<file path="src/rtl/tank_pkg.sv">
// Shared definitions for the tank/sprite pipeline: OAM entry field positions,
// object types and the OAM bank sequencer state encoding.
package tank_pkg;

    localparam int TYPE_HI    = 30;
    localparam int TYPE_LO    = 29;
    localparam int ENABLE_BIT = 28;
    localparam int POS_X_HI   = 27;
    localparam int POS_X_LO   = 18;
    localparam int POS_Y_HI   = 17;
    localparam int POS_Y_LO   = 8;
    localparam int DIR_HI     = 7;
    localparam int DIR_LO     = 6;
    localparam int ROW_HI     = 5;
    localparam int ROW_LO     = 3;
    localparam int COL_HI     = 2;
    localparam int COL_LO     = 0;

    typedef enum logic [1:0] {
        PLAYER   = 2'b00,
        OPPONENT = 2'b01,
        BULLET   = 2'b10
    } obj_type_t;

    typedef enum logic [1:0] {
        ST_IDLE    = 2'd0,
        ST_PENDING = 2'd1,
        ST_COPY    = 2'd2
    } oam_bank_state_t;

endpackage

</file>
<file path="src/rtl/oam_bank_mem.sv">
// Two-bank OAM register array: one registered read port, one write port whose
// data is either external or the same entry of the opposite bank.
module oam_bank_mem #(
    parameter int W  = 32,
    parameter int D  = 8,
    parameter int AW = $clog2(D)
) (
    input  logic          clk,
    input  logic          rst_n,
    input  logic          rd_bank,
    input  logic [AW-1:0] rd_addr,
    output logic [W-1:0]  rd_data,
    input  logic          we,
    input  logic          wr_bank,
    input  logic          wr_copy,
    input  logic [AW-1:0] wr_addr,
    input  logic [W-1:0]  wr_data
);

    logic [1:0][D-1:0][W-1:0] banks;
    logic [W-1:0]             wdata;

    assign wdata = wr_copy ? banks[~wr_bank][wr_addr] : wr_data;

    always_ff @(posedge clk or negedge rst_n) begin
        if (!rst_n) begin
            banks   <= '0;
            rd_data <= '0;
        end else begin
            rd_data <= banks[rd_bank][rd_addr];
            if (we)
                banks[wr_bank][wr_addr] <= wdata;
        end
    end

endmodule

</file>
<file path="src/rtl/oam_bank.sv">
// Double-buffered OAM: game logic fills the back bank, a commit publishes it at
// the next frame_end, then the new back bank is resynced from the new front.
// Build option OAM_BANK_CLEAR_EN: the resync pass zeroes the back bank instead.
module oam_bank
    import tank_pkg::*;
#(
    parameter int OAM_WIDTH = 32,
    parameter int OAM_DEPTH = 8
) (
    input  logic                         clk,
    input  logic                         rst_n,
    input  logic                         wr_valid,
    output logic                         wr_ready,
    input  logic [$clog2(OAM_DEPTH)-1:0] wr_addr,
    input  logic [OAM_WIDTH-1:0]         wr_data,
    input  logic                         commit,
    input  logic                         frame_end,
    input  logic [$clog2(OAM_DEPTH)-1:0] rd_addr,
    output logic [OAM_WIDTH-1:0]         rd_data,
    output logic                         swap_pending,
    output logic                         swapped,
    output logic                         bank_sel
);

    localparam int AW = $clog2(OAM_DEPTH);

    oam_bank_state_t state, state_nxt;
    logic            bank_sel_nxt, swapped_nxt;
    logic [AW-1:0]   idx, idx_nxt;

    logic            mem_we, mem_copy;
    logic [AW-1:0]   mem_addr;
    logic [OAM_WIDTH-1:0] mem_wdata;

    always_ff @(posedge clk or negedge rst_n) begin
        if (!rst_n) begin
            state    <= ST_IDLE;
            bank_sel <= 1'b0;
            idx      <= '0;
            swapped  <= 1'b0;
        end else begin
            state    <= state_nxt;
            bank_sel <= bank_sel_nxt;
            idx      <= idx_nxt;
            swapped  <= swapped_nxt;
        end
    end

    always_comb begin
        state_nxt    = state;
        bank_sel_nxt = bank_sel;
        idx_nxt      = idx;
        swapped_nxt  = 1'b0;
        case (state)
            ST_IDLE: begin
                if (commit)
                    state_nxt = ST_PENDING;
            end
            ST_PENDING: begin
                if (frame_end) begin
                    state_nxt    = ST_COPY;
                    bank_sel_nxt = ~bank_sel;
                    idx_nxt      = '0;
                    swapped_nxt  = 1'b1;
                end
            end
            ST_COPY: begin
                idx_nxt = idx + 1'b1;
                // terminal compare rather than relying on wrap of idx
                if (idx == AW'(OAM_DEPTH - 1))
                    state_nxt = ST_IDLE;
            end
            default: state_nxt = ST_IDLE;
        endcase
    end

    assign wr_ready     = (state == ST_IDLE);
    assign swap_pending = (state == ST_PENDING);

    // Back bank is always ~bank_sel; during COPY bank_sel already names the new front.
    assign mem_we   = (wr_ready && wr_valid) || (state == ST_COPY);
    assign mem_addr = (state == ST_COPY) ? idx : wr_addr;
`ifdef OAM_BANK_CLEAR_EN
    assign mem_copy  = 1'b0;
    assign mem_wdata = (state == ST_COPY) ? '0 : wr_data;
`else
    assign mem_copy  = (state == ST_COPY);
    assign mem_wdata = wr_data;
`endif

    oam_bank_mem #(
        .W (OAM_WIDTH),
        .D (OAM_DEPTH)
    ) u_mem (
        .clk     (clk),
        .rst_n   (rst_n),
        .rd_bank (bank_sel),
        .rd_addr (rd_addr),
        .rd_data (rd_data),
        .we      (mem_we),
        .wr_bank (~bank_sel),
        .wr_copy (mem_copy),
        .wr_addr (mem_addr),
        .wr_data (mem_wdata)
    );

endmodule

</file>
<file path="config.mk">
export PLATFORM = ihp-sg13g2
export DESIGN_NAME = oam_bank
export DESIGN_NICKNAME = d
export VERILOG_FILES = /design/src/rtl/tank_pkg.sv /design/src/rtl/oam_bank_mem.sv /design/src/rtl/oam_bank.sv
export SDC_FILE = /design/constraint.sdc
export NUM_CORES = 1
export LEC_CHECK = 0
export BUFFER_PORTS_ARGS = -buffer_cell sg13g2_buf_2
export CAP_MARGIN = 20
export CORE_MARGIN = 20
export CORE_UTILIZATION = 35
export CTS_CLUSTER_SIZE = 5
export DETAILED_ROUTE_END_ITERATION = 10
export HOLD_SLACK_MARGIN = 0.08
export SLEW_MARGIN = 25
export SYNTH_ARGS = -nofsm -noshare
export SYNTH_HDL_FRONTEND = slang
export SYNTH_HIERARCHICAL = 1
export SYNTH_SLANG_ARGS = --single-unit
</file>
<file path="constraint.sdc">
create_clock -name clk -period 1.7 [get_ports clk]
set_input_delay 0.085 -clock clk [delete_from_list [all_inputs] [get_ports clk]]
set_output_delay 0.085 -clock clk [all_outputs]
set_load 0.005 [all_outputs]
</file>
**After elaboration in Yosys (flattened, before gate mapping)**

Index checks and enable logic that the tools add are counted.

- $add $sub $neg: 1
- $mul: 0
- Div/mod/pow operators: 0
- Magnitude comparators: 6
- Equality and inequality tests: 6
- Shift operators: 0
- Muxes and demuxes: 21
- Bitwise logic cells: 1
- Reductions and logical operators: 9

Operators by type and width:

| kind | number |
|---|---|
| 2-to-1 mux 256 bit | 3 |
| bitwise mux 512 bit | 1 |
| demux 256 bit (select 1 bit) | 1 |
| binary-select mux 32 bit (select 3 bit) | 2 |
| 2-to-1 mux 32 bit | 4 |
| demux 32 bit (select 3 bit) | 1 |
| < comparator 3 x 4 -> 1 bit (second input constant) | 2 |
| 2-to-1 mux 2 bit | 3 |
| 2-to-1 mux 3 bit | 2 |
| case mux 2 bit (3 select lines) | 1 |
| case mux 3 bit (2 select lines) | 1 |
| < comparator 1 x 2 -> 1 bit (second input constant) | 2 |
| != test 2 bit (second input constant) | 2 |
| AND reduction 2 bit | 2 |
| adder 3 x 1 -> 3 bit (second input constant) | 1 |
| == test 3 bit (second input constant) | 1 |
| greater-or-equal comparator 3 x 1 -> 1 bit (second input constant) | 1 |
| logical AND 1 bit | 3 |
| AND reduction 3 bit | 1 |
| == test 2 x 1 -> 1 bit (second input constant) | 1 |
| == test 2 bit (second input constant) | 1 |
| zero test 2 bit | 1 |
| 2-to-1 mux 1 bit | 2 |
| != test 2 x 1 -> 1 bit (second input constant) | 1 |
| other kinds (4) | 4 |

- Register bits: 551
- Bits in latches: 0
- RAM bits: 0
- Memory bits (read-only): 0
- Input bits: 43
- Output and inout port bits: 36
- Memories kept: 0

**Longest topological paths before layout**

Gate-level depths: netlist of the first run.

- Depth after elaboration: 9
- Gate-level depth with buffers: 14
- Gate-level depth less buffers: 7

**Modules after synthesis**

The synthesis of the first run kept the hierarchy.

By module, submodules not included:

| module | times used | cells each | area an instance (um^2) | sequential area each (um^2) |
|---|---|---|---|---|
| oam_bank_mem | 1 | 3159 | 59388.4 | 26649.9 |
| oam_bank | 1 | 39 | 676.8 | 342.9 |

**Worst setup path before layout of the first run**

No wires, ideal clock.

- Path type: register to register
- From: reg state[1]
- To: reg u_mem/banks[116] (netlist bit)
- Arrival time: 1.582 ns
- Required time: 1.579 ns
- Slack: -0.003 ns
- Cell stages (with the launch flop): 14
- Buffers on the path: 6
- Cells stage by stage: dfrbpq_1 -> buf_8 -> nor2b_2 -> mux2_2 -> buf_8 -> buf_16 -> buf_16 -> mux2_1 -> nand3_1 -> nand4_1 -> nor4_2 -> buf_8 -> buf_16 -> o21ai_1

- Cells in the longest elaborated chain, start to end: 9
- Elaborated cells between the ends (all ways): 16
- Those cells by class: order compare: 2; eq/ne: 1; mux: 9; reduce/logical: 4

Ends and longest elaborated chain:

| element | line | text |
|---|---|---|
| start, declared | oam_bank.sv:27 | `oam_bank_state_t state, state_nxt;` |
| start signal, assigned | oam_bank.sv:42 | `state <= state_nxt;` |
| == test 2 bit (*) | oam_bank.sv:87 | `assign mem_copy = (state == ST_COPY);` |
| net mem_copy | oam_bank.sv:31 | `logic mem_we, mem_copy;` |
| 2-to-1 mux 3 bit (*) | oam_bank.sv:82 | `assign mem_addr = (state == ST_COPY) ? idx : wr_addr;` |
| net mem_addr[1] | oam_bank.sv:32 | `logic [AW-1:0] mem_addr;` |
| < comparator 3 x 4 -> 1 bit (implied by the code) / greater-or-equal comparator 3 x 1 -> 1 bit (equally long branches) | oam_bank_mem.sv:32 | `banks[wr_bank][wr_addr] <= wdata;` |
| logical AND 1 bit (implied by the code) | oam_bank_mem.sv:32 |  |
| 2-to-1 mux 32 bit (implied by the code) | oam_bank_mem.sv:32 |  |
| demux 32 bit (select 3 bit) | oam_bank_mem.sv:32 |  |
| 2-to-1 mux 256 bit (implied by the code) | oam_bank_mem.sv:32 |  |
| demux 256 bit (select 1 bit) | oam_bank_mem.sv:32 |  |
| bitwise mux 512 bit (*) | oam_bank_mem.sv:32 |  |
| end signal, assigned by index | oam_bank_mem.sv:32 |  |
| end, declared | oam_bank_mem.sv:20 | `logic [1:0][D-1:0][W-1:0] banks;` |

Mark *: on every way through the listed nets, which the timed path passes. The rest lies on a longest branch. The select of a mux whose other input is x is not followed.
A chain may end at the register's enable or synchronous reset.

**Final worst setup path of the first run**

- From: reg state[1]
- To: reg u_mem/banks[289] (netlist bit)

The elaborated chain is that of the path after synthesis.

==> results by group, run 1 <==
Die
  • # rows: approximately 110
  • Die height: 454 um
  • Core ar.: 169000 um2
  • Ports: approximately 80
  • Initial core utilization: 0.356
  • Full die area: 206000 um2
  • Die width: 454 um
  • N_taps: 0

Clock network
  • Worst-path clk slew: 0.02 ns
  • Clock buffer depth: 3
  • Root Buffer: buf_16
  • Clk Latency, worst-skew pair: 0.35 ns
  • H-tree depth: 4
  • Clock sink count: ~550
  • CTS buffer count: between 100 and 150
  • CTS tree: built

Worst setup path
  • R2r endpoint: u_mem/banks[289]$_DFFE_PN0P_
  • Worst EP required: between 1.5 and 2 ns
  • Crit-path max FO: 8
  • Cell family with most CP delay: simple AND/OR/NAND/NOR gates
  • Setup slack, reg-to-reg: -0.15 ns
  • Slowest CP cell: mux2_2
  • Crit path kind: register to register
  • Startpoint types: register
  • Worst path bufs/invs: 4
  • Worst Setup SP: state[1]$_DFFE_PN0P_
  • CP Capture Type: register
  • RR Startpoint: state[1]$_DFFE_PN0P_
  • Largest stage delay on the critical path: approximately 0.24 ns
  • CP Cell Sequence: nor2b_2, mux2_2, buf_8, buf_8, buf_16, nand2b_2, nor2_2, buf_8, a21oi_1, a21o_2, a221oi_1
  • Worst EP arrival: about 2 ns
  • Most used cell, CP: buf_8
  • Reg2reg path depth: 11

Finish
  • Layout net count: slightly below 4000
  • Area growth from synthesis to final layout: 25.3%
  • Area of the multi-input gates: 27000 um2
  • FF+latch area: approximately 27000 um2
  • ANT cells: 0
  • Design area: between 70000 and 80000 um2
  • Layout Cells excl Fill: just under 4000
  • Fillers: about 9500
  • Layout cell share with drive strength beyond 1: 0.248

Routing
  • DR WL/cell: around 43 um
  • TritonRoute pass-1 iters: 5
  • DRC violations left: 0
  • Via count: a little under 30000
  • Final wirelength: around 170 mm
  • Initial DRC Count: ~2400
  • Vias per cell: around 7.4
  • Final ANT Viol Nets: 0

Pwr
  • Flop pwr share: 0.425
  • Pleak: 6610 nW
  • Switching pwr: around 19 mW
  • Worst IR Drop VDD: about 0.033 V
  • Pwr dens: a little over 900 nW/um2
  • Combinational cell fraction of total power: 0.343
  • Clock network power share: 0.232
  • P_int: ~49 mW
  • Sw frac: 0.280

Synth
  • Cells after synthesis: 3198
  • Syn avg cell area: roughly 19 um2
  • Netlist cell types: 41
  • Seq/Total Area, Yosys: 0.449
  • Post-synth top flop: dfrbpq_1
  • Post-synthesis register bit count: between 500 and 600
  • Largest area contributor in the netlist: dfrbpq_1
  • Top-count cell post-synth: nand2_1
  • Top cells by area, synth: dfrbpq_1 45%, mux4_1 11%, nand2_1 6.8%
  • Top cells by count, synth: 565 x nand2_1, 551 x dfrbpq_1, 396 x o21ai_1
  • Share of the synthesized area in the top cell type: 0.449
  • Synth Cell Area: around 60000 um2
  • Yosys warnings: 4
  • Syn Nets: 3241

Min path
  • Hold Path Stages: 5
  • Hold Path Class: input port to register
  • Hold endpoint: u_mem/banks[344]$_DFFE_PN0P_
  • Hold Crit Start: wr_data[24]

Place
  • GP Congestion: between 0.5 and 0.6
  • Cells after DPL: 3677
  • DP Area: between 60000 and 70000 um2
  • Port bufs: 78
  • DP HPWL: 126 mm

Global route
  • GRT Overall Usage: 0.103
  • Initial antenna violation count: 0
  • Vias in the first global route: around 28000
  • Grt ovf: 0
  • First-pass GRT wire length: around 240 mm
  • Largest net degree at the start of global routing: 17

Job
  • Max-cap violations: 0

Timing
  • Relative slew slack: 0.793
  • Final setup violation count: between 500 and 600
  • PnR worst setup slack: -0.155 ns
  • Number of max-fanout violations in the final report: 1
  • Clock Skew: 0.00933 ns
  • Fmax: around 540 MHz
  • Worst-Margin Slew: 0.520 ns
  • Final worst path period share: 1.09
  • Pins over their slew limit: 0
  • RSZ-0062 raised after global routing: yes
  • Fin crit period: 1.85 ns
  • Final Hold Vio Count: 0

Outcome
  • Status: finished, violations left
  • Violated checks: fanout limit, setup timing
-- layout make-up --
type | count | area share
multi-input cells | 2211 | 0.359
flip-flops and latches | 551 | 0.359
repair buffers | 976 | 0.200
clock buffers | 130 | 0.0780
inverters | 49 | 0.00403
clock inverters | 1 | 0.0000723
-- kinds of logic (layout without fill, tap and decap cells) --
| group | count (synthesis) | after routing | synth area share |
|---|---|---|---|
| simple gates | 1132 | 1132 | 0.154 |
| xor+xnor | 1 | 1 | 0.000242 |
| compound gates | 738 | 738 | 0.128 |
| mux | 340 | 340 | 0.160 |
| flops | 551 | 551 | 0.449 |
| buf+inv | 436 | 1156 | 0.109 |
-- worst max path at each step --
| stage | slack [ns] | end | depth (start not counted) |
|---|---|---|---|
| 6_report | -0.15 | u_mem/banks[289]$_DFFE_PN0P_ | 11 |
| 3_5_place_dp | -0.33 | u_mem/banks[417]$_DFFE_PN0P_ | 9 |
| 2_1_floorplan | 0.01 | u_mem/banks[6]$_DFFE_PN0P_ | 13 |
| 3_3_place_gp | -0.28 | u_mem/banks[30]$_DFFE_PN0P_ | 10 |
| 5_1_grt | -0.27 | u_mem/banks[361]$_DFFE_PN0P_ | 13 |
| 4_1_cts | -0.10 | u_mem/banks[141]$_DFFE_PN0P_ | 12 |
-- cells in the final DEF (no fill, tap or decap), types with 4 or more instances in the layout --
cell type,n
nand3_1,46
a221oi_1,155
nand2b_2,4
dfrbpq_1,551
a22oi_1,61
nand4_1,6
buf_4,99
nand3b_1,9
nor2b_1,4
mux4_1,172
buf_2,246
nor2_1,163
nand2_1,533
or2_1,14
nor3_2,7
buf_16,191
nor2b_2,7
nor4_2,9
buf_8,260
and4_2,13
nand2_2,34
nor2_2,47
mux2_1,165
o21ai_1,396
buf_1,286
nand2b_1,205
and2_1,21
dlygate4sd3_1,24
a21o_2,6
a21oi_1,81
a21oi_2,36
inv_1,44
-- power by group through the flow --
| stage | Sequential (mW) | Combinational, mW | Clock [mW] |
|---|---|---|---|
| after detailed placement | 29.0 | 20.5 | 0 |
| after floorplan | 27.8 | 15.4 | 0 |
| after global placement | 28.9 | 20.2 | 0 |
| after CTS | 28.9 | 22.2 | 15.8 |
| after global routing | 29.5 | 24.8 | 16.3 |
| final | 29.0 | 23.4 | 15.8 |
-- through the flow --
| stage | util | power (mW) | hold slack (ns) | setup WS [ns] | TNS [ns] |
|---|---|---|---|---|---|
| CTS | 0.438 | 66.8 | 0.0911 | -0.101 | -22.15 |
| detailed placement | 0.386 | 49.5 | 0.287 | -0.325 | -68.45 |
| global route | 0.446 | 70.5 | 0.0958 | -0.266 | -97.98 |
| global placement | 0.386 | 49.0 | 0.282 | -0.282 | -21.83 |
| finish | 0.446 | 68.2 | 0.144 | -0.155 | -40.93 |
| floorplan | - | 43.2 | 0.182 | 0.0113 | 0 |
-- routing by layer --
metal	vias to the layer above	wire [um]	global-route usage	part of all wire
Metal4	34	10200	0.00322	0.060
Metal3	1354	81000	0.178	0.48
Metal5	-	286	0	0.0017
Metal2	14200	79000	0.237	0.46
Metal1	13400	-	-	-
-- worst register-to-register path: cells and delay by family (launching register included) --
kind                   cells  stage delay [ns]
DFF                        1             0.17
muxes                      1             0.24
AOI/OAI and AO/OA          3             0.46
buffers and inverters      4             0.39
and+or+nand+nor            3             0.46
-- flip-flops by register name (all words and copies together) (netlist names) --
signal and cells:
bank_sel 1, u_mem/banks 512, swapped 1, u_mem/rd_data 32, idx 3, state 2
-- timing repair --
action | in CTS | in global routing
hold buffers | 24 | 0
setup buffers | 61 | 41
setup endpoints to repair | 503 | 514
pin swaps | 324 | 138
endpoints found under the hold margin | 59 | 0
resized for setup | 265 | 125
(Power assumes the default switching activity.)
==> run 2, diff against run 1 <==
CELL_PAD_IN_SITES_DETAIL_PLACEMENT = 0   (was not set)
CELL_PAD_IN_SITES_GLOBAL_PLACEMENT = 1   (was not set)
CORE_MARGIN = 22   (was 20)
CTS_CLUSTER_DIAMETER = 40   (was not set)
PLACE_DENSITY_LB_ADDON = 0.1   (was not set)
==> run 2 against run 1 <==
Compared with the run above:
- the run still ends with fanout limit, setup timing unresolved
- final cell count up 6.4%
- critical path depth grew 3
- sequential share of layout area fell by 2.5 points
- cell area grew 7.4%
- power is 16% higher
- utilization rose by 2.9 points
- die area is 1.8% higher
- first-iteration DRC count is 12% lower
- maximum frequency is 4.8% lower
- clock skew rose by 0.0053 ns
- critical path type unchanged
==> results by group, run 2 (same netlist as run 1, synthesis figures left out) <==
Min path
  • Hold endpoint: u_mem/banks[214]$_DFFE_PN0P_
  • Hold Path Stages: 5
  • Hold Crit Start: wr_data[22]
  • Hold Path Class: input port to register

Place
  • GP Congestion: 0.471
  • DP HPWL: about 140 mm
  • DP Area: approximately 66000 um2
  • Port bufs: around 80
  • Dpl ws: -0.507 ns

Global route
  • First-pass GRT wire length: 266 mm
  • Vias in the first global route: ~30000
  • Grt Metal3 use: 0.196
  • Largest net degree at the start of global routing: 17
  • GRT Overall Usage: 0.116
  • Gr busiest metal: Metal2
  • Grt ovf: 0
  • GR Layer Usage Metal4: 0.00604
  • Grt Metal2 use: 0.267
  • Initial antenna violation count: 0

Clock network
  • Clock sink count: 551
  • Clock buffer depth: 4
  • CTS buffer count: 197
  • Root Buffer: buf_16
  • H-tree depth: 5
  • CTS tree: built
  • Worst-path clk slew: around 0.020 ns
  • Clk Latency, worst-skew pair: ~0.42 ns

Finish
  • Max FFs per register: 512
  • Layout net count: 4109
  • Design area: just over 80000 um2
  • Top reg by flops: u_mem/banks
  • Biggest regs: u_mem/banks x512, u_mem/rd_data x32, idx x3
  • Area growth from synthesis to final layout: 34.6%
  • Area of the multi-input gates: roughly 27000 um2
  • Util after Layout: 0.474
  • Most frequent cells in the layout: 550 x dfrbpq_1, 544 x nand2_1, 396 x o21ai_1, 312 x buf_8, 312 x buf_1
  • Layout cell share with drive strength beyond 1: 0.266
  • ANT cells: 0
  • FF+latch area: between 20000 and 30000 um2
  • Most common cell after layout, fill and taps aside: dfrbpq_1
  • Fillers: 9586

Pwr
  • Switching pwr: 21.1 mW
  • Pwr dens: about 1000 nW/um2
  • Sw frac: 0.268
  • P_int: 57.8 mW
  • Flop pwr share: 0.368
  • Pleak: between 6000 and 7000 nW
  • Worst IR Drop VDD: 0.0355 V
  • Combinational cell fraction of total power: 0.309
  • Clock network power share: 0.323

Die
  • Ports: 79
  • # rows: about 110
  • Die height: 458 um
  • Die width: ~460 um
  • Initial core utilization: 0.352
  • Core ar.: approximately 170000 um2
  • N_taps: 0
  • Full die area: 210000 um2

Worst setup path
  • Worst EP arrival: between 2 and 2.5 ns
  • Crit-path max FO: 8
  • Worst EP required: 1.99 ns
  • Crit path kind: register to register
  • Startpoint types: register
  • RR Startpoint: state[1]$_DFFE_PN0P_
  • CP Capture Type: register
  • R2r endpoint: u_mem/banks[3]$_DFFE_PN0P_
  • Setup slack, reg-to-reg: -0.25 ns
  • Reg2reg path depth: 14

Routing
  • DR WL/cell: between 40 and 50 um
  • Final wirelength: 191 mm
  • Via count: 29000
  • TritonRoute pass-1 iters: 6
  • Initial DRC Count: about 2100
  • Vias per cell: around 7.0
  • Final ANT Viol Nets: 0
  • DRC violations left: 0

Timing
  • Fin crit period: 1.95 ns
  • Clock Skew: 0.0146 ns
  • Final worst path period share: 1.15
  • Number of max-fanout violations in the final report: 1
  • Relative slew slack: 0.841
  • Final setup violation count: 512
  • Final Hold Vio Count: 0
  • PnR worst setup slack: -0.248 ns
  • Fmax: 513 MHz
  • RSZ-0062 raised after global routing: yes
  • Worst-Margin Slew: 0.399 ns
  • Pins over their slew limit: 0

Outcome
  • Status: finished, violations left
  • Violated checks: fanout limit, setup timing

Job
  • Max-cap violations: 0
-- run 2: changes by cell type in the layout (fill, tap and decap cells not counted), moves of 26 or more --
cell    before  now
inv_1       44   80
inv_2        3   35
buf_4       99  125
buf_16     191  268
buf_8      260  312
buf_1      286  312
-- run 2: critical path, cell delays in order (launching register included) --
cell and delay, ns:
dfrbpq_2 0.18, nor2b_2 0.20, buf_2 0.14, mux2_2 0.24, buf_2 0.11, buf_8 0.08
or3_2 0.19, buf_1 0.09, nor2_2 0.11, buf_8 0.15, buf_2 0.10, buf_8 0.07
nand2_1 0.06, o21ai_1 0.05, a21oi_1 0.05
-- run 2: metrics by stage --
stage                     cells  setup TNS, ns  power (mW)  hold slack, ns
final                      4168         -87.83        79.0           0.181
after global routing       4168        -136.72        81.8           0.124
after floorplan            3198              0        43.2           0.182
after detailed placement   3707        -167.01        50.5           0.279
after CTS                  4129         -81.83        77.7          0.0899
after global placement     3706        -148.28        50.2           0.284
-- run 2: worst max-delay path by stage --
stage	start	endpoint	slack, ns	cells after the start
2_1_floorplan	state[1]$_DFFE_PN0P_	u_mem/banks[6]$_DFFE_PN0P_	0.01	13
4_1_cts	state[1]$_DFFE_PN0P_	u_mem/banks[215]$_DFFE_PN0P_	-0.26	11
3_3_place_gp	state[1]$_DFFE_PN0P_	u_mem/banks[87]$_DFFE_PN0P_	-0.47	11
5_1_grt	state[1]$_DFFE_PN0P_	u_mem/banks[158]$_DFFE_PN0P_	-0.35	15
6_report	state[1]$_DFFE_PN0P_	u_mem/banks[3]$_DFFE_PN0P_	-0.25	14
3_5_place_dp	state[1]$_DFFE_PN0P_	u_mem/banks[407]$_DFFE_PN0P_	-0.51	11
-- run 2: cell type report --
cell class / count / area share
Clock inverter: 69 / 0.00536
Multi-Input combinational cell: 2211 / 0.332
Inverter: 49 / 0.00375
Timing Repair Buffer: 1056 / 0.201
Sequential cell: 551 / 0.334
Clock buffer: 232 / 0.124
-- run 2: timing repair --
action                                  in CTS  in global routing
cloned                                       0                  0
setup buffers                               95                 56
resized for setup                          204                185
hold endpoints to repair                   365                  0
pin swaps                                  142                278
endpoints found under the setup margin     513                514
hold buffers                                34                  0
-- run 2: power groups by stage --
stage,logic (mW),registers (mW),clock network (mW)
3_5_place_dp,21.5,29.0,0
3_3_place_gp,21.2,28.9,0
2_1_floorplan,15.4,27.8,0
6_report,24.4,29.0,25.5
4_1_cts,23.3,29.0,25.5
5_1_grt,26.1,29.5,26.2
-- run 2: metal layers --
layer / vias to the layer above / wire length (um)
Metal1: 13800 / -
Metal2: 14200 / 93900
Metal3: 931 / 89600
Metal4: 16 / 7860
Metal5: - / 188
==> run 3, diff against run 2 <==
==> constraint.sdc (replaced) <==
create_clock -name clk -period 1.7 [get_ports clk]
set_input_delay 0.17 -clock clk [delete_from_list [all_inputs] [get_ports clk]]
set_output_delay 0.17 -clock clk [all_outputs]
set_load 0.005 [all_outputs]
==> run 3 against run 2 <==
Compared with the run above:
- the run still ends with fanout limit, setup timing unresolved
- global-route usage shrank 0.13 points
- cell area shrank 0.55%
- utilization shrank 0.26 points
- register-to-register slack gained 0.04 ns
- maximum frequency grew 2.0%
- sequential cell count is the same
- critical path type unchanged
- critical endpoint is now u_mem/banks[186]$_DFFE_PN0P_
==> results by group, run 3 (same netlist as run 1, synthesis figures left out) <==
Clock network
  • CTS buffer count: about 200
  • H-tree depth: 5
  • Root Buffer: buf_16
  • Worst-path clk slew: approximately 0.020 ns
  • Clock buffer depth: 4
  • CTS tree: built
  • Clk Latency, worst-skew pair: ~0.41 ns
  • Clock sink count: roughly 550

Timing
  • Relative slew slack: 0.835
  • Clock Skew: about 0.012 ns
  • Final worst path period share: 1.12
  • Number of max-fanout violations in the final report: 1
  • Worst hold margin: ~0.17 ns
  • RSZ-0062 raised after global routing: yes
  • Final Hold Vio Count: 0
  • Final setup violation count: slightly above 500
  • Worst-Margin Slew: 0.413 ns
  • Fmax: approximately 520 MHz
  • PnR worst setup slack: -0.211 ns
  • Fin crit period: 1.91 ns
  • Setup TNS: -64.98 ns
  • Pins over their slew limit: 0

Job
  • Max-cap violations: 0

Routing
  • DRC violations left: 0
  • Final wirelength: around 190 mm
  • Metal3 WL: ~90 mm
  • Wl on Metal2: 95.4 mm
  • Via count: ~29000
  • Metal4 wire length: between 5 and 6 mm
  • DR WL/cell: 46.1 um
  • Vias per cell: 6.97
  • Initial DRC Count: 1828
  • TritonRoute pass-1 iters: 5
  • Final ANT Viol Nets: 0

Worst setup path
  • Worst EP arrival: 2.18 ns
  • Most used cell, CP: buf_8
  • Largest stage delay on the critical path: 0.29 ns
  • CP Capture Type: register
  • Crit-path max FO: 8
  • Crit path kind: register to register
  • Startpoint types: register
  • Slowest CP cell: mux2_2
  • CP Cell Sequence: nor2b_2, mux2_2, buf_8, buf_2, nor3_2, buf_8, buf_16, a22oi_1, and4_2, buf_2, buf_8, o21ai_1
  • Worst EP required: 1.97 ns

Finish
  • Layout cell share with drive strength beyond 1: 0.277
  • Fillers: between 9000 and 10000
  • Most common cell after layout, fill and taps aside: dfrbpq_1
  • Most frequent cells in the layout: 551 x dfrbpq_1, 533 x nand2_1, 396 x o21ai_1, 313 x buf_8, 267 x buf_1
  • Top reg by flops: u_mem/banks
  • Max FFs per register: slightly above 500
  • ANT cells: 0
  • Area growth from synthesis to final layout: 33.9%
  • Layout net count: 4064
  • Biggest regs: u_mem/banks x512, u_mem/rd_data x32, idx x3

Die
  • Die height: between 400 and 500 um
  • N_taps: 0
  • Core ar.: about 170000 um2
  • Ports: 79
  • Initial core utilization: 0.352
  • # rows: ~110
  • Full die area: ~210000 um2
  • Die width: 458 um

Pwr
  • Worst IR Drop VDD: roughly 0.030 V
  • Pwr dens: ~980 nW/um2
  • Pleak: roughly 6500 nW

Place
  • GP Congestion: roughly 0.48
  • DP HPWL: approximately 140 mm
  • Port bufs: 78

Outcome
  • Violated checks: fanout limit, setup timing
  • Status: finished, violations left

Global route
  • First-pass GRT wire length: approximately 260 mm
  • Vias in the first global route: 29200
  • Initial antenna violation count: 1
  • Largest net degree at the start of global routing: 17
  • Grt ovf: 0
  • GRT Overall Usage: 0.114

Min path
  • Hold Path Class: input port to register
run 3: area by class of cell:
type | count | area (um2) | share of cell area
timing repair buffer | 1006 | 15600 | 0.194
sequential | 551 | 27000 | 0.336
clock inverter | 68 | 434 | 0.00539
multi-input combinational | 2211 | 26900 | 0.335
inverter | 49 | 307 | 0.00381
clock buffer | 238 | 10200 | 0.126
run 3: power by group:
group | internal (mW) | switching (mW)
sequential | 25.9 | 3.15
combinational | 12.5 | 11.3
clock | 19.2 | 6.64
total | 57.6 | 21.1
run 3: what timing repair did:
action,CTS,global route
resized for setup,120,227
endpoints found under the setup margin,512,514
setup buffers,45,72
endpoints found under the hold margin,77,0
pin swaps,39,310
hold buffers,24,0
run 3: critical path: cells and delay by family (launching register included):
kind / cells / cell delay (ns)
simple gates: 3 / 0.47
buf+inv: 6 / 0.65
compound gates: 2 / 0.17
mux: 1 / 0.29
flops: 1 / 0.18
run 3: worst paths after layout:
kind / from / end / slack, ns / depth (start not counted)
setup / recovery: state[1]$_DFFE_PN0P_ / u_mem/banks[186]$_DFFE_PN0P_ / -0.21 / 12
setup reg to reg: state[1]$_DFFE_PN0P_ / u_mem/banks[186]$_DFFE_PN0P_ / -0.21 / 12
max in group asynchronous: rst_n / u_mem/banks[37]$_DFFE_PN0P_ / 0.92 / 4
hold / removal: wr_data[19] / u_mem/banks[403]$_DFFE_PN0P_ / 0.17 / 4
hold reg to reg: u_mem/banks[388]$_DFFE_PN0P_ / u_mem/banks[388]$_DFFE_PN0P_ / 0.29 / 2
min in group asynchronous: rst_n / u_mem/banks[78]$_DFFE_PN0P_ / 0.30 / 2
run 3: per-stage QoR:
step | total power [mW] | area (um2) | std cells | worst slack [ns] | util
global route | 81.6 | 80400 | 4123 | -0.304 | 0.472
finish | 78.7 | 80400 | 4123 | -0.211 | 0.472
CTS | 77.2 | 78100 | 4064 | -0.159 | 0.458
global placement | 50.1 | 65900 | 3689 | -0.330 | 0.386
detailed placement | 50.5 | 65900 | 3689 | -0.351 | 0.386
floorplan | 43.2 | 60100 | 3198 | 0.0113 | -
run 3: metal layers:
| metal | GRT usage | share of wire |
|---|---|---|
| Metal4 | 0.00270 | 0.028 |
| Metal5 | 0.0000967 | 0.00039 |
| Metal3 | 0.195 | 0.47 |
| Metal2 | 0.266 | 0.50 |
